Note: the PDK is modified. The flow below ran on IHP SG13G2 with a modified .lib file, in which the cells' delays, pin capacitances and power were randomly rescaled. The results are therefore not those of the original IHP SG13G2. The other PDK files (.lef, .gds, wire RC) are unchanged.

**config.mk**
```make
export PLATFORM = ihp-sg13g2
export DESIGN_NAME = perceptron_trainer_fixed
export DESIGN_NICKNAME = d
export VERILOG_FILES = /design/src/rtl/perceptron_trainer_fixed.sv
export SDC_FILE = /design/constraint.sdc
export NUM_CORES = 2
export LEC_CHECK = 0
export BUFFER_PORTS_ARGS = -buffer_cell sg13g2_buf_4
export CAP_MARGIN = 20
export CORE_ASPECT_RATIO = 0.7
export CORE_MARGIN = 20
export CORE_UTILIZATION = 61
export DETAILED_ROUTE_END_ITERATION = 7
export GPL_ROUTABILITY_DRIVEN = 0
export LIB_FILES = /design/modified/sg13g2_stdcell_typ_1p20V_25C.lib
export PLACE_DENSITY = 0.79
export RECOVER_POWER = 100
export REMOVE_ABC_BUFFERS = 1
export SKIP_CTS_REPAIR_TIMING = 1
export SLEW_MARGIN = 20
export SYNTH_ARGS = -nofsm -noshare
export SYNTH_HDL_FRONTEND = slang
export SYNTH_SLANG_ARGS = --single-unit
```
**constraint.sdc**
```tcl
create_clock -name clk -period 7 [get_ports clk]
set_input_delay 1.05 -clock clk [delete_from_list [all_inputs] [get_ports clk]]
set_output_delay 1.05 -clock clk [all_outputs]
set_load 0.03 [all_outputs]
```
**src/rtl/perceptron_trainer_fixed.sv**
```systemverilog
// Sequential perceptron trainer, Q3.12 fixed point: runs the perceptron learning
// rule over a 4-sample truth table until an error-free epoch or the epoch limit.
module perceptron_trainer_fixed #(
  parameter int tam        = 16,
  parameter int frac       = 12,
  parameter int max_epochs = 64,
  parameter int eta_shift  = 1
) (
  input  logic                clk,
  input  logic                rst,
  input  logic                start,
  input  logic [3:0][tam-1:0] in1,
  input  logic [3:0][tam-1:0] in2,
  input  logic [3:0][tam-1:0] d,
  input  logic [tam-1:0]      w0_init,
  input  logic [tam-1:0]      w1_init,
  input  logic [tam-1:0]      w2_init,
  output logic [tam-1:0]      w0,
  output logic [tam-1:0]      w1,
  output logic [tam-1:0]      w2,
  output logic                busy,
  output logic                done,
  output logic                converged,
  output logic [7:0]          epochs
);

  localparam int NW = 2*tam + 2;
  localparam logic [tam-1:0] ETA = {{(tam-1){1'b0}}, 1'b1} << (frac - eta_shift);

  typedef enum logic [1:0] {IDLE, EVAL, UPDATE, DONE} state_t;

  state_t               state_q;
  logic [3:0][tam-1:0]  x1_q, x2_q;
  logic [3:0]           dbit_q;
  logic [tam-1:0]       w0_q, w1_q, w2_q;
  logic [tam-1:0]       w0_d, w1_d, w2_d;
  logic [1:0]           idx_q;
  logic [7:0]           epoch_q;
  logic [2:0]           errcnt_q, errcnt_d;
  logic                 errp_q, errn_q;
  logic                 busy_q, done_q, conv_q;

  logic [tam-1:0]          xa, xb;
  logic signed [2*tam-1:0] ea, eb, ew1, ew2, p1, p2, s1, s2;
  logic signed [NW-1:0]    net;
  logic                    y, err_any;
  logic signed [tam-1:0]   dx1, dx2;

  function automatic logic [tam-1:0] sat_add(input logic [tam-1:0] a,
                                             input logic [tam-1:0] b,
                                             input logic           sub);
    logic [tam:0] s;
    s = sub ? ({a[tam-1], a} - {b[tam-1], b}) : ({a[tam-1], a} + {b[tam-1], b});
    if (s[tam] != s[tam-1])
      return s[tam] ? {1'b1, {(tam-1){1'b0}}} : {1'b0, {(tam-1){1'b1}}};
    return s[tam-1:0];
  endfunction

  // Products are formed at 2*tam and the sum at 2*tam+2 so net can never wrap.
  always_comb begin
    xa  = x1_q[idx_q];
    xb  = x2_q[idx_q];
    ea  = {{tam{xa[tam-1]}}, xa};
    eb  = {{tam{xb[tam-1]}}, xb};
    ew1 = {{tam{w1_q[tam-1]}}, w1_q};
    ew2 = {{tam{w2_q[tam-1]}}, w2_q};
    p1  = ew1 * ea;
    p2  = ew2 * eb;
    s1  = p1 >>> frac;
    s2  = p2 >>> frac;
    net = {{(NW-tam){w0_q[tam-1]}}, w0_q}
        + {{2{s1[2*tam-1]}}, s1}
        + {{2{s2[2*tam-1]}}, s2};
    y   = ~net[NW-1] && (net != '0);

    dx1      = $signed(xa) >>> eta_shift;
    dx2      = $signed(xb) >>> eta_shift;
    w0_d     = sat_add(w0_q, ETA, errn_q);
    w1_d     = sat_add(w1_q, dx1, errn_q);
    w2_d     = sat_add(w2_q, dx2, errn_q);
    err_any  = errp_q | errn_q;
    errcnt_d = errcnt_q + {2'b00, err_any};
  end

  always_ff @(posedge clk) begin
    if (rst) begin
      state_q  <= IDLE;
      x1_q     <= '0;
      x2_q     <= '0;
      dbit_q   <= '0;
      w0_q     <= '0;
      w1_q     <= '0;
      w2_q     <= '0;
      idx_q    <= '0;
      epoch_q  <= '0;
      errcnt_q <= '0;
      errp_q   <= 1'b0;
      errn_q   <= 1'b0;
      busy_q   <= 1'b0;
      done_q   <= 1'b0;
      conv_q   <= 1'b0;
    end else begin
      case (state_q)
        IDLE, DONE: begin
          if (start) begin
            x1_q <= in1;
            x2_q <= in2;
            for (int unsigned i = 0; i < 4; i++) dbit_q[i] <= (d[i] != '0);
            w0_q     <= w0_init;
            w1_q     <= w1_init;
            w2_q     <= w2_init;
            idx_q    <= '0;
            epoch_q  <= '0;
            errcnt_q <= '0;
            busy_q   <= 1'b1;
            done_q   <= 1'b0;
            conv_q   <= 1'b0;
            state_q  <= EVAL;
          end
        end
        EVAL: begin
          errp_q  <= dbit_q[idx_q] & ~y;
          errn_q  <= ~dbit_q[idx_q] & y;
          state_q <= UPDATE;
        end
        UPDATE: begin
          if (err_any) begin
            w0_q     <= w0_d;
            w1_q     <= w1_d;
            w2_q     <= w2_d;
            errcnt_q <= errcnt_d;
          end
          if (idx_q != 2'd3) begin
            idx_q   <= idx_q + 2'd1;
            state_q <= EVAL;
          end else begin
            epoch_q <= epoch_q + 8'd1;
            if (errcnt_d == '0) begin
              busy_q  <= 1'b0;
              done_q  <= 1'b1;
              conv_q  <= 1'b1;
              state_q <= DONE;
            end else if (epoch_q + 8'd1 == 8'(max_epochs)) begin
              busy_q  <= 1'b0;
              done_q  <= 1'b1;
              conv_q  <= 1'b0;
              state_q <= DONE;
            end else begin
              idx_q    <= '0;
              errcnt_q <= '0;
              state_q  <= EVAL;
            end
          end
        end
        default: state_q <= IDLE;
      endcase
    end
  end

  assign w0        = w0_q;
  assign w1        = w1_q;
  assign w2        = w2_q;
  assign busy      = busy_q;
  assign done      = done_q;
  assign converged = conv_q;
  assign epochs    = epoch_q;

endmodule

```
**ihp-sg13g2_excerpts/config.mk**
```make
# Some lines of ihp-sg13g2/config.mk
# The design's config.mk overrides what is set with ?=.
export DONT_USE_CELLS += \
sg13g2_lgcp_1 \
sg13g2_sighold \
sg13g2_slgcp_1 \
sg13g2_dfrbp_2
export IO_PLACER_V ?= Metal2
export IO_PLACER_H ?= Metal3
export CORE_MARGIN ?= 17.5
export PLACE_DENSITY ?= 0.65
export MIN_ROUTING_LAYER    ?= Metal2
export MAX_ROUTING_LAYER    ?= Metal5
```
**ihp-sg13g2_excerpts/tech.lef**
```lef
# Some lines of ihp-sg13g2/lef/sg13g2_tech.lef
LAYER Metal2
  TYPE ROUTING ;
  DIRECTION VERTICAL ;
  PITCH 0.48 ;
  WIDTH 0.20 ;
END Metal2
LAYER Metal3
  TYPE ROUTING ;
  DIRECTION HORIZONTAL ;
  PITCH 0.42 ;
  WIDTH 0.20 ;
END Metal3
LAYER Metal4
  TYPE ROUTING ;
  DIRECTION VERTICAL ;
  PITCH 0.48 ;
  WIDTH 0.20 ;
END Metal4
LAYER Metal5
  TYPE ROUTING ;
  DIRECTION HORIZONTAL ;
  PITCH 0.42 ;
  WIDTH 0.20 ;
END Metal5
# Some lines of ihp-sg13g2/lef/sg13g2_stdcell.lef
SITE CoreSite
  CLASS CORE ;
  SIZE 0.48 BY 3.78 ;
END CoreSite
```
**ihp-sg13g2_excerpts/setRC.tcl**
```tcl
# Some lines of ihp-sg13g2/setRC.tcl
# kohm/um and pF/um, for estimates until the routed wires are extracted.
set_layer_rc -layer Metal2 -resistance 2.53519E-03 -capacitance 1.69121E-04
set_layer_rc -layer Metal3 -resistance 1.54329E-03 -capacitance 1.82832E-04
set_layer_rc -layer Metal4 -resistance 6.31424E-04 -capacitance 1.66454E-04
set_layer_rc -layer Metal5 -resistance 6.84051E-04 -capacitance 8.57431E-05
set_wire_rc -signal -resistance 2.07259E-03 -capacitance 1.73072E-04
set_wire_rc -clock -resistance 2.48603E-03 -capacitance 1.44812E-04
```
**ihp-sg13g2_excerpts/modified/cells.lib**
```liberty
/* Modified .lib (not the original IHP SG13G2 values) */
/* An excerpt, not the whole library; the values are the modified ones that the flow read. It holds,
   for a selection of cell families, the type with the most instances after synthesis. Some cells of
   the worst setup path after synthesis are included. Delay tables are given for some arcs of that
   path, cut to the rows and columns near its slews and loads. Of an arc's conditions, only those
   that set its delay on the path are kept. The other tables are samples, cut to their first index
   points. Everything else is left out. */
/* /design/modified/sg13g2_stdcell_typ_1p20V_25C.lib (modified) */
library (sg13g2_stdcell_typ_1p20V_25C) {
  delay_model : table_lookup;
  capacitive_load_unit (1,pf);
  leakage_power_unit : "1pW";
  time_unit : "1ns";
  voltage_unit : "1V";
  input_threshold_pct_fall : 50;
  input_threshold_pct_rise : 50;
  nom_voltage : 1.2;
  output_threshold_pct_fall : 50;
  output_threshold_pct_rise : 50;
  slew_lower_threshold_pct_fall : 20;
  slew_lower_threshold_pct_rise : 20;
  slew_upper_threshold_pct_fall : 80;
  slew_upper_threshold_pct_rise : 80;
  power_lut_template (POWER_7x7ds1) {
    variable_1 : input_transition_time;
    variable_2 : total_output_net_capacitance;
  }
  lu_table_template (TIMING_DELAY_7x7ds1) {
    variable_1 : input_net_transition;
    variable_2 : total_output_net_capacitance;
  }
  power_lut_template (passive_POWER_7x1ds1) {
    variable_1 : input_transition_time;
  }
  cell (sg13g2_a21o_1) {
    area : 12.7008;
    pin (X) {
      direction : "output";
      function : "((A1*A2)+B1)";
      timing () {
        related_pin : "B1";
        timing_sense : positive_unate;
        timing_type : combinational;
        when : "(A1 * !A2)";
        cell_fall (TIMING_DELAY_7x7ds1) {
          index_1 ("0.0186, 0.0966");
          index_2 ("0.001, 0.0234");
          values ( \
            "0.100056, 0.171776", \
            "0.136031, 0.208164" \
          );
        }
      }
    }
    pin (A1) {
      direction : "input";
      capacitance : 0.00255453;
    }
    pin (A2) {
      direction : "input";
      capacitance : 0.0026389;
    }
    pin (B1) {
      direction : "input";
      capacitance : 0.00247373;
    }
  }
  cell (sg13g2_a21oi_1) {
    area : 9.072;
    cell_leakage_power : 82.4234;
    pin (Y) {
      direction : "output";
      function : "!((A1*A2)+B1)";
    }
    pin (A1) {
      direction : "input";
      capacitance : 0.00283308;
    }
    pin (A2) {
      direction : "input";
      capacitance : 0.00286652;
    }
    pin (B1) {
      direction : "input";
      capacitance : 0.00270559;
    }
  }
  cell (sg13g2_and2_1) {
    area : 9.072;
    cell_leakage_power : 165.132;
    pin (X) {
      direction : "output";
      function : "(A*B)";
    }
    pin (A) {
      direction : "input";
      capacitance : 0.00244086;
    }
    pin (B) {
      direction : "input";
      capacitance : 0.00243468;
    }
  }
  cell (sg13g2_and3_1) {
    area : 12.7008;
    pin (X) {
      direction : "output";
      function : "(A*B*C)";
      timing () {
        related_pin : "C";
        timing_sense : positive_unate;
        timing_type : combinational;
        cell_fall (TIMING_DELAY_7x7ds1) {
          index_1 ("0.0186, 0.0966, 0.174");
          index_2 ("0.001, 0.0234, 0.039");
          values ( \
            "0.075346, 0.139311, 0.177852", \
            "0.117282, 0.18203, 0.220721", \
            "0.145702, 0.211948, 0.250728" \
          );
        }
      }
    }
    pin (A) {
      direction : "input";
      capacitance : 0.00243429;
    }
    pin (B) {
      direction : "input";
      capacitance : 0.00241383;
    }
    pin (C) {
      direction : "input";
      capacitance : 0.00242158;
    }
  }
  cell (sg13g2_buf_1) {
    area : 7.2576;
    cell_leakage_power : 83.8409;
    pin (X) {
      direction : "output";
      function : "A";
      timing () {
        related_pin : "A";
        timing_sense : positive_unate;
        timing_type : combinational;
        cell_rise (TIMING_DELAY_7x7ds1) {
          index_1 ("0.0186, 0.0966");
          index_2 ("0.001, 0.0234");
          values ( \
            "0.0387667, 0.0899457", \
            "0.06472, 0.116398" \
          );
        }
      }
    }
    pin (A) {
      direction : "input";
      capacitance : 0.00181071;
    }
  }
  cell (sg13g2_dfrbpq_1) {
    area : 48.9888;
    cell_leakage_power : 490.095;
    pin (Q) {
      direction : "output";
      function : "IQ";
      timing () {
        related_pin : "CLK";
        timing_sense : non_unate;
        timing_type : rising_edge;
        cell_rise (TIMING_DELAY_7x7ds1) {
          index_1 ("0.0186, 0.0966");
          index_2 ("0.001, 0.0234");
          values ( \
            "0.112545, 0.15952", \
            "0.139596, 0.186985" \
          );
        }
      }
    }
    pin (CLK) {
      direction : "input";
      capacitance : 0.00207726;
      internal_power () {
        rise_power (passive_POWER_7x1ds1) {
          index_1 ("0.0186, 0.0966");
          values ( \
            "0.00894791, 0.00863501" \
          );
        }
      }
    }
    pin (D) {
      direction : "input";
      capacitance : 0.00106471;
    }
    pin (RESET_B) {
      direction : "input";
      capacitance : 0.00381499;
    }
    ff (IQ,IQN) {
      clear : "RESET_B'";
      clocked_on : "CLK";
      next_state : "D";
    }
  }
  cell (sg13g2_inv_1) {
    area : 5.4432;
    cell_leakage_power : 68.6735;
    pin (Y) {
      direction : "output";
      function : "!(A)";
      timing () {
        related_pin : "A";
        timing_sense : negative_unate;
        timing_type : combinational;
        cell_rise (TIMING_DELAY_7x7ds1) {
          index_1 ("0.0186, 0.0966");
          index_2 ("0.001, 0.0234");
          values ( \
            "0.0246776, 0.101876", \
            "0.0478001, 0.152855" \
          );
        }
      }
    }
    pin (A) {
      direction : "input";
      capacitance : 0.00255203;
    }
  }
  cell (sg13g2_mux2_1) {
    area : 18.144;
    cell_leakage_power : 241.412;
    pin (X) {
      direction : "output";
      function : "(!S*A0)+(S*A1)";
      timing () {
        related_pin : "S";
        timing_sense : negative_unate;
        timing_type : combinational;
        when : "(A0 * !A1)";
        cell_rise (TIMING_DELAY_7x7ds1) {
          index_1 ("0.0186, 0.0966");
          index_2 ("0.001, 0.0234, 0.039");
          values ( \
            "0.12134, 0.194044, 0.239911", \
            "0.156306, 0.229119, 0.275001" \
          );
        }
      }
    }
    pin (A0) {
      direction : "input";
      capacitance : 0.00239127;
    }
    pin (A1) {
      direction : "input";
      capacitance : 0.00248076;
    }
    pin (S) {
      direction : "input";
      capacitance : 0.00434327;
    }
  }
  cell (sg13g2_nand2_1) {
    area : 7.2576;
    cell_leakage_power : 73.121;
    pin (Y) {
      direction : "output";
      function : "!(A*B)";
      timing () {
        related_pin : "A";
        timing_sense : negative_unate;
        timing_type : combinational;
        cell_fall (TIMING_DELAY_7x7ds1) {
          index_1 ("0.0186, 0.0966");
          index_2 ("0.001, 0.0234");
          values ( \
            "0.0229135, 0.0943479", \
            "0.0402277, 0.125855" \
          );
        }
      }
      internal_power () {
        related_pin : "B";
        rise_power (POWER_7x7ds1) {
          index_1 ("0.0186, 0.0966");
          index_2 ("0.001, 0.0234, 0.039");
          values ( \
            "0.00138107, 0.00148553, 0.00146805", \
            "0.00127306, 0.00138915, 0.00139283" \
          );
        }
      }
    }
    pin (A) {
      direction : "input";
      capacitance : 0.00236646;
    }
    pin (B) {
      direction : "input";
      capacitance : 0.00244206;
    }
  }
  cell (sg13g2_nor2_1) {
    area : 7.2576;
    cell_leakage_power : 61.3634;
    pin (Y) {
      direction : "output";
      function : "!(A+B)";
    }
    pin (A) {
      direction : "input";
      capacitance : 0.0022501;
    }
    pin (B) {
      direction : "input";
      capacitance : 0.0021601;
    }
  }
  cell (sg13g2_nor2b_2) {
    area : 12.7008;
    pin (Y) {
      direction : "output";
      function : "!(A+!B_N)";
      timing () {
        related_pin : "B_N";
        timing_sense : positive_unate;
        timing_type : combinational;
        cell_rise (TIMING_DELAY_7x7ds1) {
          index_1 ("0.0186, 0.0966");
          index_2 ("0.001, 0.0468");
          values ( \
            "0.0518478, 0.141228", \
            "0.0769454, 0.166404" \
          );
        }
      }
    }
    pin (A) {
      direction : "input";
      capacitance : 0.00419702;
    }
    pin (B_N) {
      direction : "input";
      capacitance : 0.00198355;
    }
  }
  cell (sg13g2_o21ai_1) {
    area : 9.072;
    cell_leakage_power : 150.702;
    pin (Y) {
      direction : "output";
      function : "!((A1+A2)*B1)";
      timing () {
        related_pin : "A2";
        timing_sense : negative_unate;
        timing_type : combinational;
        cell_fall (TIMING_DELAY_7x7ds1) {
          index_1 ("0.0966, 0.174");
          index_2 ("0.001, 0.0234, 0.039");
          values ( \
            "0.0594373, 0.160304, 0.222069", \
            "0.0715077, 0.187769, 0.252462" \
          );
        }
      }
    }
    pin (A1) {
      direction : "input";
      capacitance : 0.00273096;
    }
    pin (A2) {
      direction : "input";
      capacitance : 0.00270589;
    }
    pin (B1) {
      direction : "input";
      capacitance : 0.0025998;
    }
  }
  cell (sg13g2_or2_1) {
    area : 9.072;
    cell_leakage_power : 106.852;
    pin (X) {
      direction : "output";
      function : "(A+B)";
    }
    pin (A) {
      direction : "input";
      capacitance : 0.00237;
    }
    pin (B) {
      direction : "input";
      capacitance : 0.00220524;
    }
  }
  cell (sg13g2_or4_1) {
    area : 14.5152;
    pin (X) {
      direction : "output";
      function : "(A+B+C+D)";
      timing () {
        related_pin : "D";
        timing_sense : positive_unate;
        timing_type : combinational;
        cell_fall (TIMING_DELAY_7x7ds1) {
          index_1 ("0.0186, 0.0966");
          index_2 ("0.001, 0.0234");
          values ( \
            "0.137903, 0.22289", \
            "0.163244, 0.248579" \
          );
        }
      }
    }
    pin (A) {
      direction : "input";
      capacitance : 0.00248434;
    }
    pin (B) {
      direction : "input";
      capacitance : 0.00239726;
    }
    pin (C) {
      direction : "input";
      capacitance : 0.00236581;
    }
    pin (D) {
      direction : "input";
      capacitance : 0.002287;
    }
  }
  cell (sg13g2_tiehi) {
    area : 7.2576;
    cell_leakage_power : 51.6788;
    pin (L_HI) {
      direction : "output";
      function : "1";
    }
  }
  cell (sg13g2_xnor2_1) {
    area : 14.5152;
    cell_leakage_power : 163.604;
    pin (Y) {
      direction : "output";
      function : "!(A^B)";
      timing () {
        related_pin : "A";
        timing_sense : non_unate;
        timing_type : combinational;
        cell_rise (TIMING_DELAY_7x7ds1) {
          index_1 ("0.0186, 0.0966, 0.174");
          index_2 ("0.001, 0.0234");
          values ( \
            "0.0407971, 0.139811", \
            "0.0614534, 0.163937", \
            "0.0742854, 0.184775" \
          );
        }
      }
      internal_power () {
        related_pin : "B";
        rise_power (POWER_7x7ds1) {
          index_1 ("0.0186, 0.0966, 0.174");
          index_2 ("0.001, 0.0234, 0.039");
          values ( \
            "0.00684101, 0.00681258, 0.00665737", \
            "0.00655102, 0.0066866, 0.00665366", \
            "0.00655582, 0.00669859, 0.0066513" \
          );
        }
      }
    }
    pin (A) {
      direction : "input";
      capacitance : 0.00528448;
    }
    pin (B) {
      direction : "input";
      capacitance : 0.00478301;
    }
  }
}
```
(results with the modified .lib)
Yosys cells after proc, flatten, opt, wreduce, memory -nomap -nowiden
Cells that the tools add are included.
{"block": "classes", "bitwise": 6, "n_eq_ne": 14, "n_lt_le_gt_ge": 1, "reduce_logical": 16, "addsub": 11, "n_mux": 62, "multipliers": 2}
{"cell": "16-bit two-way mux", "count": 17}
{"cell": "16-bit case mux with 2 select lines", "count": 3}
{"cell": "16-bit binary-select mux with 2-bit select", "count": 2}
{"cell": "16-bit by 16-bit multiplier with 32-bit output", "count": 2}
{"cell": "16-bit nonzero test", "count": 4}
{"cell": "17-bit two-way mux", "count": 3}
{"cell": "16-bit by 15-bit adder with 17-bit output", "count": 2}
{"cell": "34-bit nonzero test", "count": 1}
{"cell": "16-bit by 15-bit subtractor with 17-bit output", "count": 2}
{"cell": "21-bit by 20-bit adder with 22-bit output", "count": 1}
{"cell": "16-bit by 20-bit adder with 21-bit output", "count": 1}
{"cell": "16-bit by 13-bit adder with 17-bit output, second input constant", "count": 1}
{"cell": "16-bit by 13-bit subtractor with 17-bit output, second input constant", "count": 1}
{"cell": "2-bit two-way mux", "count": 8}
{"cell": "8-bit two-way mux", "count": 2}
{"cell": "8-bit case mux with 2 select lines", "count": 1}
{"cell": "3-bit two-way mux", "count": 5}
{"cell": "1-bit two-way mux", "count": 14}
{"cell": "3-bit inequality test, second input constant", "count": 3}
{"cell": "8-bit by 1-bit adder with 8-bit output, second input constant", "count": 1}
{"cell": "8-bit by 7-bit equality test with 1-bit output, second input constant", "count": 1}
{"cell": "2-bit inequality test, second input constant", "count": 4}
{"cell": "4-bit AND reduction", "count": 2}
{"cell": "1-bit case mux with 2 select lines", "count": 3}
{"cell": "other kinds (20)", "count": 28}
{"block": "totals", "register_bits": 200, "output_inout_bits": 59}

Longest topological paths before layout
{"block": "logic_depth", "ltp_word": 9, "ltp_mapped": 57, "ltp_nobuf": 37}

Least setup slack after synthesis
Ideal clock, no wire load.
{"block": "synth_timing", "path_type": "register to register", "startpoint": "reg idx_q[0]", "endpoint": "reg errp_q", "path_slack_ps": 1879, "t_arrival_ps": 5037, "n_path_buf": 15, "setup_ps": 84, "stages_incl_launch_ff": 53, "t_required_ps": 6916, "cell_sequence": "dfrbpq_1 buf_16 buf_16 mux2_1 buf_8 a22oi_1 buf_1 a21o_1 nand4_1 and3_1 buf_2 or3_1 buf_2 a21o_1 and4_1 buf_2 o21ai_1 and3_1 (+17 left out) a21o_1 mux2_1 o21ai_1 nand4_1 o21ai_1 buf_4 nand2_1 mux2_1 a21oi_1 mux2_1 or4_1 a21o_1 buf_2 a21o_1 a221oi_1 o21ai_1 o21ai_1 nor2b_2"}
{"block": "synth_between", "elab_chain_cells": 9}
{"item": "from (decl)", "line": "37", "rtl": "logic [1:0] idx_q;"}
{"item": "from (signal assigned)", "line": "134", "rtl": "idx_q <= idx_q + 2'd1;"}
{"item": "16-bit binary-select mux with 2-bit select", "line": "61", "rtl": "xa = x1_q[idx_q];"}
{"item": "16-bit two-way mux (not written as such)", "line": "61"}
{"item": "16-bit by 16-bit multiplier with 32-bit output", "line": "67", "rtl": "p1 = ew1 * ea;"}
{"item": "16-bit by 20-bit adder with 21-bit output", "line": "72", "rtl": "+ {{2{s1[2*tam-1]}}, s1}"}
{"item": "21-bit by 20-bit adder with 22-bit output", "line": "73", "rtl": "+ {{2{s2[2*tam-1]}}, s2};"}
{"item": "34-bit nonzero test / 1-bit inverter (equally long branches)", "line": "74", "rtl": "y = ~net[NW-1] && (net != '0);"}
{"item": "1-bit logical AND", "line": "74"}
{"item": "1-bit inverter", "line": "122", "rtl": "errp_q <= dbit_q[idx_q] & ~y;"}
{"item": "1-bit bitwise AND *", "line": "122"}
{"item": "to (signal assigned)", "line": "122"}
{"item": "to (decl)", "line": "40", "rtl": "logic errp_q, errn_q;"}
Every way passes the cells marked *; elsewhere a longest branch is shown, timed or not. The select of a mux whose other input is x is not followed.
A chain may end at the register's enable or synchronous reset.

Worst setup path after layout
Same ends and word-level chain as after synthesis.

Cells and area after synthesis, for the excerpt's cell types
{"cell_type": "nand2_1", "count": 1131, "total_area_um2": 8208.3}
{"cell_type": "xnor2_1", "count": 822, "total_area_um2": 11931.5}
{"cell_type": "buf_1", "count": 720, "total_area_um2": 5225.5}
{"cell_type": "o21ai_1", "count": 593, "total_area_um2": 5379.7}
{"cell_type": "a21oi_1", "count": 591, "total_area_um2": 5361.6}
{"cell_type": "nor2_1", "count": 513, "total_area_um2": 3723.1}
{"cell_type": "dfrbpq_1", "count": 200, "total_area_um2": 9797.8}
{"cell_type": "and2_1", "count": 183, "total_area_um2": 1660.2}
{"cell_type": "a21o_1", "count": 179, "total_area_um2": 2273.4}
{"cell_type": "or2_1", "count": 162, "total_area_um2": 1469.7}
{"cell_type": "inv_1", "count": 147, "total_area_um2": 800.2}
{"cell_type": "mux2_1", "count": 95, "total_area_um2": 1723.7}
{"cell_type": "and3_1", "count": 47, "total_area_um2": 596.9}
{"cell_type": "or4_1", "count": 7, "total_area_um2": 101.6}
{"cell_type": "nor2b_2", "count": 2, "total_area_um2": 25.4}
{"cell_type": "tiehi", "count": 1, "total_area_um2": 7.3}
{"cell_type": "types not in the excerpt (26)", "count": 1748, "total_area_um2": 21457.9}
{"cell_type": "total", "count": 7141, "total_area_um2": 79743.7}

Slew, load and delay along the worst setup path after synthesis
Ideal clock, no wire load.
{"block": "synth_launch", "path_type": "register to register", "launch_clock_arrival_ns": 0.0000}
{"cell_type": "dfrbpq_1", "arc": "CLK -> Q", "edges": "rise -> rise", "input_transition_ns": 0.0000, "fanout": 1, "output_load_pF": 0.0139, "arc_delay_ns": 0.1330}
{"cell_type": "buf_16", "arc": "A -> X", "edges": "rise -> rise", "input_transition_ns": 0.0479, "fanout": 6, "output_load_pF": 0.0384, "arc_delay_ns": 0.0605}
{"cell_type": "buf_16", "arc": "A -> X", "edges": "rise -> rise", "input_transition_ns": 0.0194, "fanout": 10, "output_load_pF": 0.0628, "arc_delay_ns": 0.0535}
{"cell_type": "mux2_1", "arc": "S -> X", "edges": "rise -> fall", "input_transition_ns": 0.0230, "fanout": 1, "output_load_pF": 0.0067, "arc_delay_ns": 0.1653}
{"cell_type": "buf_8", "arc": "A -> X", "edges": "fall -> fall", "input_transition_ns": 0.0481, "fanout": 9, "output_load_pF": 0.0260, "arc_delay_ns": 0.0670}
{"cell_type": "a22oi_1", "arc": "A1 -> Y", "edges": "fall -> rise", "input_transition_ns": 0.0205, "fanout": 1, "output_load_pF": 0.0018, "arc_delay_ns": 0.0662}
{"cell_type": "buf_1", "arc": "A -> X", "edges": "rise -> rise", "input_transition_ns": 0.0654, "fanout": 5, "output_load_pF": 0.0156, "arc_delay_ns": 0.0879}
{"cell_type": "a21o_1", "arc": "A1 -> X", "edges": "rise -> rise", "input_transition_ns": 0.0573, "fanout": 1, "output_load_pF": 0.0026, "arc_delay_ns": 0.1148}
{"cell_type": "nand4_1", "arc": "B -> Y", "edges": "rise -> fall", "input_transition_ns": 0.0305, "fanout": 2, "output_load_pF": 0.0080, "arc_delay_ns": 0.0996}
{"cell_type": "and3_1", "arc": "C -> X", "edges": "fall -> fall", "input_transition_ns": 0.0956, "fanout": 1, "output_load_pF": 0.0021, "arc_delay_ns": 0.1198}
{"cell_type": "buf_2", "arc": "A -> X", "edges": "fall -> fall", "input_transition_ns": 0.0233, "fanout": 4, "output_load_pF": 0.0096, "arc_delay_ns": 0.0583}
{"cell_type": "or3_1", "arc": "B -> X", "edges": "fall -> fall", "input_transition_ns": 0.0221, "fanout": 1, "output_load_pF": 0.0021, "arc_delay_ns": 0.1302}
{"cell_type": "(+29 left out)"}
{"cell_type": "nand2_1", "arc": "A -> Y", "edges": "rise -> fall", "input_transition_ns": 0.0270, "fanout": 1, "output_load_pF": 0.0043, "arc_delay_ns": 0.0355}
{"cell_type": "mux2_1", "arc": "S -> X", "edges": "fall -> rise", "input_transition_ns": 0.0302, "fanout": 1, "output_load_pF": 0.0029, "arc_delay_ns": 0.1327}
{"cell_type": "a21oi_1", "arc": "A2 -> Y", "edges": "rise -> fall", "input_transition_ns": 0.0335, "fanout": 1, "output_load_pF": 0.0024, "arc_delay_ns": 0.0611}
{"cell_type": "mux2_1", "arc": "A0 -> X", "edges": "fall -> fall", "input_transition_ns": 0.0430, "fanout": 1, "output_load_pF": 0.0022, "arc_delay_ns": 0.1166}
{"cell_type": "or4_1", "arc": "D -> X", "edges": "fall -> fall", "input_transition_ns": 0.0350, "fanout": 1, "output_load_pF": 0.0024, "arc_delay_ns": 0.1486}
{"cell_type": "a21o_1", "arc": "B1 -> X", "edges": "fall -> fall", "input_transition_ns": 0.0394, "fanout": 1, "output_load_pF": 0.0021, "arc_delay_ns": 0.1131}
{"cell_type": "buf_2", "arc": "A -> X", "edges": "fall -> fall", "input_transition_ns": 0.0279, "fanout": 4, "output_load_pF": 0.0098, "arc_delay_ns": 0.0602}
{"cell_type": "a21o_1", "arc": "B1 -> X", "edges": "fall -> fall", "input_transition_ns": 0.0224, "fanout": 1, "output_load_pF": 0.0028, "arc_delay_ns": 0.1074}
{"cell_type": "a221oi_1", "arc": "B1 -> Y", "edges": "fall -> rise", "input_transition_ns": 0.0298, "fanout": 1, "output_load_pF": 0.0029, "arc_delay_ns": 0.1287}
{"cell_type": "o21ai_1", "arc": "A2 -> Y", "edges": "rise -> fall", "input_transition_ns": 0.1177, "fanout": 2, "output_load_pF": 0.0054, "arc_delay_ns": 0.0833}
{"cell_type": "o21ai_1", "arc": "A1 -> Y", "edges": "fall -> rise", "input_transition_ns": 0.0508, "fanout": 1, "output_load_pF": 0.0020, "arc_delay_ns": 0.0815}
{"cell_type": "nor2b_2", "arc": "B_N -> Y", "edges": "rise -> rise", "input_transition_ns": 0.0566, "fanout": 1, "output_load_pF": 0.0011, "arc_delay_ns": 0.0642}
{"block": "synth_path_end", "t_arrival_ns": 5.0374, "t_required_ns": 6.9164, "path_slack_ns": 1.8789}

(results with the modified .lib)
==> results.md <==
Route:
- In the final routing, the length of wire on Metal2 measures 83.95 mm.
- The average routed wire per standard cell is 28.60 um.
- After detailed routing, the Metal4 layer carries 15.02 mm of wire.
- The detailed router finished its first iteration with 3481 violations.
- The first detailed-routing pass took 6 iterations.
- The routed design uses 103.2 mm of Metal3 wire.
- The residual DRC count is 0.
- The average via count per standard cell is 6.665.
- The final layout contains routed wiring with a total length of 207.1 mm.
- Once detail routing completed, the nets flagged for antenna violations numbered 0.
- The total number of vias is 48.25k.

Power and ir drop:
- Power comes to 5.065 mW.
- In this run, the clock network consumes 19.5% of the power.
- The analysis attributes to net switching a power of 2.216 mW.
- The switching portion of total power is 43.75%.
- IR analysis of the VDD net gives a maximum drop of 2836 uV.
- The cell internal power dissipation is 2.846 mW.
- Registers are responsible for 27.5% of the overall power.
- The part of the power in combinational logic is 53.1%.
- For this design the static power due to leakage is 2879 nW.
- The power per standard cell area is 61.23 mW/mm^2.

Clocking:
- CTS placed an instance of sg13g2_buf_16 at the clock tree root.
- TritonCTS built the clock tree.
- For this design, the sink count on the clock tree is 200.
- No sink is reached through more buffers than the 3 on the longest clock path.
- The H-tree was split into 5 levels.
- The latest clock arrival within the worst-skew pair is 230 ps.
- TritonCTS created 49 clock buffers.
- After clock tree synthesis, the clock-pin slew on the worst setup and hold paths is 20 ps.

Timing:
- Across the routed clock network, the largest skew measured is 19.08 ps.
- Setup violations remaining at the end of the flow were counted as 0.
- At the pin with the least slew margin, the transition time is 667.0 ps.
- The number of hold violations in the final report is 0.
- In the finished design, the share of the clock period the worst path needs comes to 95.30%.
- The max-fanout violation count came to 1.
- The relative slew slack is 73.40%.
- The max-slew violation count is 0.
- The minimum clock period after layout is 6671 ps.
- The fmax is 149.9 MHz.
- The final-layout worst hold slack is 208.8 ps.

Yosys:
- After synthesis, flip-flops and latches occupy 12.29% of the total area.
- The synthesized area divided by synthesized cell count is 11.17 sq um.
- The most common flop cell mapped by yosys is sg13g2_dfrbpq_1.
- The synthesized design contains 200 register bits.
- For this run, the number of Yosys warnings is 1.
- The cell count after synthesis is 7141.
- The total standard cell area after synthesis is 0.07975 sq mm.
- The number of different library cells used by synthesis comes to 42.

Outcome:
- The checks that failed: max-fanout violations.
- The flow ran to the end, but the final reports show violations.

Critical path:
- Along the worst path, the maximum fanout reaches 8.
- For the worst setup path, the data arrival time is 6800 ps.
- The slowest stage of the critical path belongs to the cell sg13g2_a221oi_1.
- In this design, the stage delay of the slowest critical-path cell is 290 ps.
- The critical path startpoint category is a flip-flop.
- The worst setup path is of the reg2reg kind.
- STA classifies the critical path endpoint as a flip-flop.
- The data required time at the worst endpoint is 7130 ps.

Die:
- The number of top-level pins is 302.
- The die boundary width is 472.2 um.
- The starting utilization of the core area is 61.82%.
- In this run the standard cell core region covers 0.1290 sq mm.
- The die footprint is 0.1617 sq mm.
- After floorplanning, the core was divided into 79 placement rows.
- Across the placement rows, the number of tap cells is 0.
- The floorplan die height is 342.5 um.

Cells and area:
- The synthesis-to-layout area growth is 3.717%.
- The layout cell share with drive strength beyond 1 is 5.622%.
- The area taken by flip-flops and latches is 0.009798 sq mm.
- The multi-input combinational cells in the finished layout cover a total of 0.06057 sq mm.
- The number of fill cells in the layout is 7219.
- The number of antenna diodes in the final layout is 0.
- In the final design database the tool counted 7476 nets.

Hold path:
- The min-delay analysis places its worst path in the category reg2reg.

Run:
- The tool flagged a number of max-cap violations equal to 0.

Global routing:
- Global routing used 15.92% of the available tracks.
- The largest net degree at the start of global routing is 17.
- The number of antenna violations at the first check in global routing is 0.
- The aggregate global routing overflow is 0.
- The first global-routing pass estimated 308.0 mm of wire.
- The number of global-route vias before repair came to 45.80k.

Place:
- Port buffering added 301 buffers.
- The placed wire-length estimate after detailed placement is 174.1 mm.
## worst paths after layout
kind	slack [ps]	cells after the start	start	endpoint
worst min-delay path	210	2	dbit_q[1]	dbit_q[1]
worst max register to register	330	44	idx_q[0]	errp_q
worst max-delay path	330	44	idx_q[0]	errp_q
worst min register to register	210	2	dbit_q[1]	dbit_q[1]
## worst max-delay path, delay by kind of cell (launching register included)
kind / cells / cell delay [ps]
buffers and inverters: 9 / 1150
xor gates and xnor gates: 3 / 250
DFF: 1 / 190
and+or+nand+nor: 9 / 1260
AOI/OAI and AO/OA: 20 / 3230
muxes: 3 / 500
## sequential cells by signal, summed over array words and instances (netlist names)
signal	flops
busy	1
converged	1
dbit_q	4
done	1
epochs	8
errcnt_q	3
errn_q	1
errp_q	1
idx_q	2
state_q	2
w0	16
w1	16
w2	16
x1_q	64
x2_q	64
## logic make-up (layout without fill, tap and decap cells)
logic type                count (synthesis)  in the layout  synth area share, %
DFF                                     200            200                12.29
xor gates and xnor gates               1142           1142                20.79
and+or+nand+nor                        2787           2787                29.10
muxes                                   130            130                3.811
buffers and inverters                  1129           1028                11.82
AOI/OAI and AO/OA                      1752           1752                22.18
other                                     1            200             0.009101
## stage by stage
stage / TNS [ps] / setup WS, ps / instances / util, % / instance area (sq um)
6_report: 0 / 329.2 / 7239 / 64.12 / 82720
5_1_grt: -144.3 / -89.63 / 7239 / 64.12 / 82720
3_5_place_dp: 0 / 97.62 / 7054 / 61.87 / 79810
2_1_floorplan: 0 / 642.3 / 6361 / - / 72590
3_3_place_gp: 0 / 321.1 / 7054 / 61.87 / 79810
4_1_cts: -12.06 / -9.715 / 7111 / 63.64 / 82100
## cell type report
cell class              instances  area share [%]
tie cells                     200           1.755
clock buffers                  57           2.775
inverters                     150          0.9936
repair buffers                821           9.412
multi-input cells            5811           73.22
flip-flops and latches        200           11.84
## synthesized netlist by cell type (146+ instances only)
cell / count / area share (%)
sg13g2_xnor2_1: 822 / 15
sg13g2_a21o_1: 179 / 2.9
sg13g2_a21oi_1: 591 / 6.7
sg13g2_buf_2: 146 / 1.7
sg13g2_a22oi_1: 266 / 3.6
sg13g2_nand3_1: 167 / 1.9
sg13g2_or2_1: 162 / 1.8
sg13g2_xor2_1: 320 / 5.8
sg13g2_inv_1: 147 / 1.0
sg13g2_nor2_1: 513 / 4.7
sg13g2_nand2_1: 1131 / 10
sg13g2_buf_1: 720 / 6.6
sg13g2_dfrbpq_1: 200 / 12
sg13g2_and2_1: 183 / 2.1
sg13g2_o21ai_1: 593 / 6.7
## cell usage in the layout, fill, tap and decap left out, types with 11 or more instances in the layout
cell	Yosys	layout
sg13g2_nand2_1	1131	1131
sg13g2_xnor2_1	822	822
sg13g2_o21ai_1	593	593
sg13g2_a21oi_1	591	590
sg13g2_buf_1	720	534
sg13g2_nor2_1	513	513
sg13g2_xor2_1	320	320
sg13g2_a22oi_1	266	266
sg13g2_buf_4	77	240
sg13g2_dfrbpq_1	200	200
sg13g2_tiehi	1	200
sg13g2_and2_1	183	183
sg13g2_a21o_1	179	177
sg13g2_nand3_1	167	167
sg13g2_or2_1	162	162
sg13g2_inv_1	147	147
sg13g2_nand2b_1	138	138
sg13g2_nor3_1	113	113
sg13g2_a221oi_1	91	91
sg13g2_mux2_1	95	89
sg13g2_nor2b_1	89	88
sg13g2_nand4_1	74	74
sg13g2_buf_2	146	55
sg13g2_buf_16	5	49
sg13g2_nor4_1	50	48
sg13g2_and3_1	47	47
sg13g2_or3_1	45	45
sg13g2_mux4_1	34	34
sg13g2_nand3b_1	32	32
sg13g2_a21oi_2	23	24
sg13g2_and4_1	22	21
sg13g2_a21o_2	9	11
## power groups by stage
stage / combinational [mW] / clock [mW] / sequential (mW)
after CTS: 2.59 / 1.00 / 1.39
final: 2.69 / 0.986 / 1.39
after floorplan: 1.82 / 0 / 1.42
after detailed placement: 2.58 / 0 / 1.40
after global placement: 2.50 / 0 / 1.40
after global routing: 2.95 / 1.04 / 1.40
## routing by layer
metal   vias to the layer above  GRT usage (%)  share of wire, %
Metal2                    21800          32.17                41
Metal5                        -          1.044               2.4
Metal1                    23750              -                 -
Metal4                      266         0.8881               7.3
Metal3                     2437          29.66                50
Note: power is estimated with default switching activity, not from simulation.
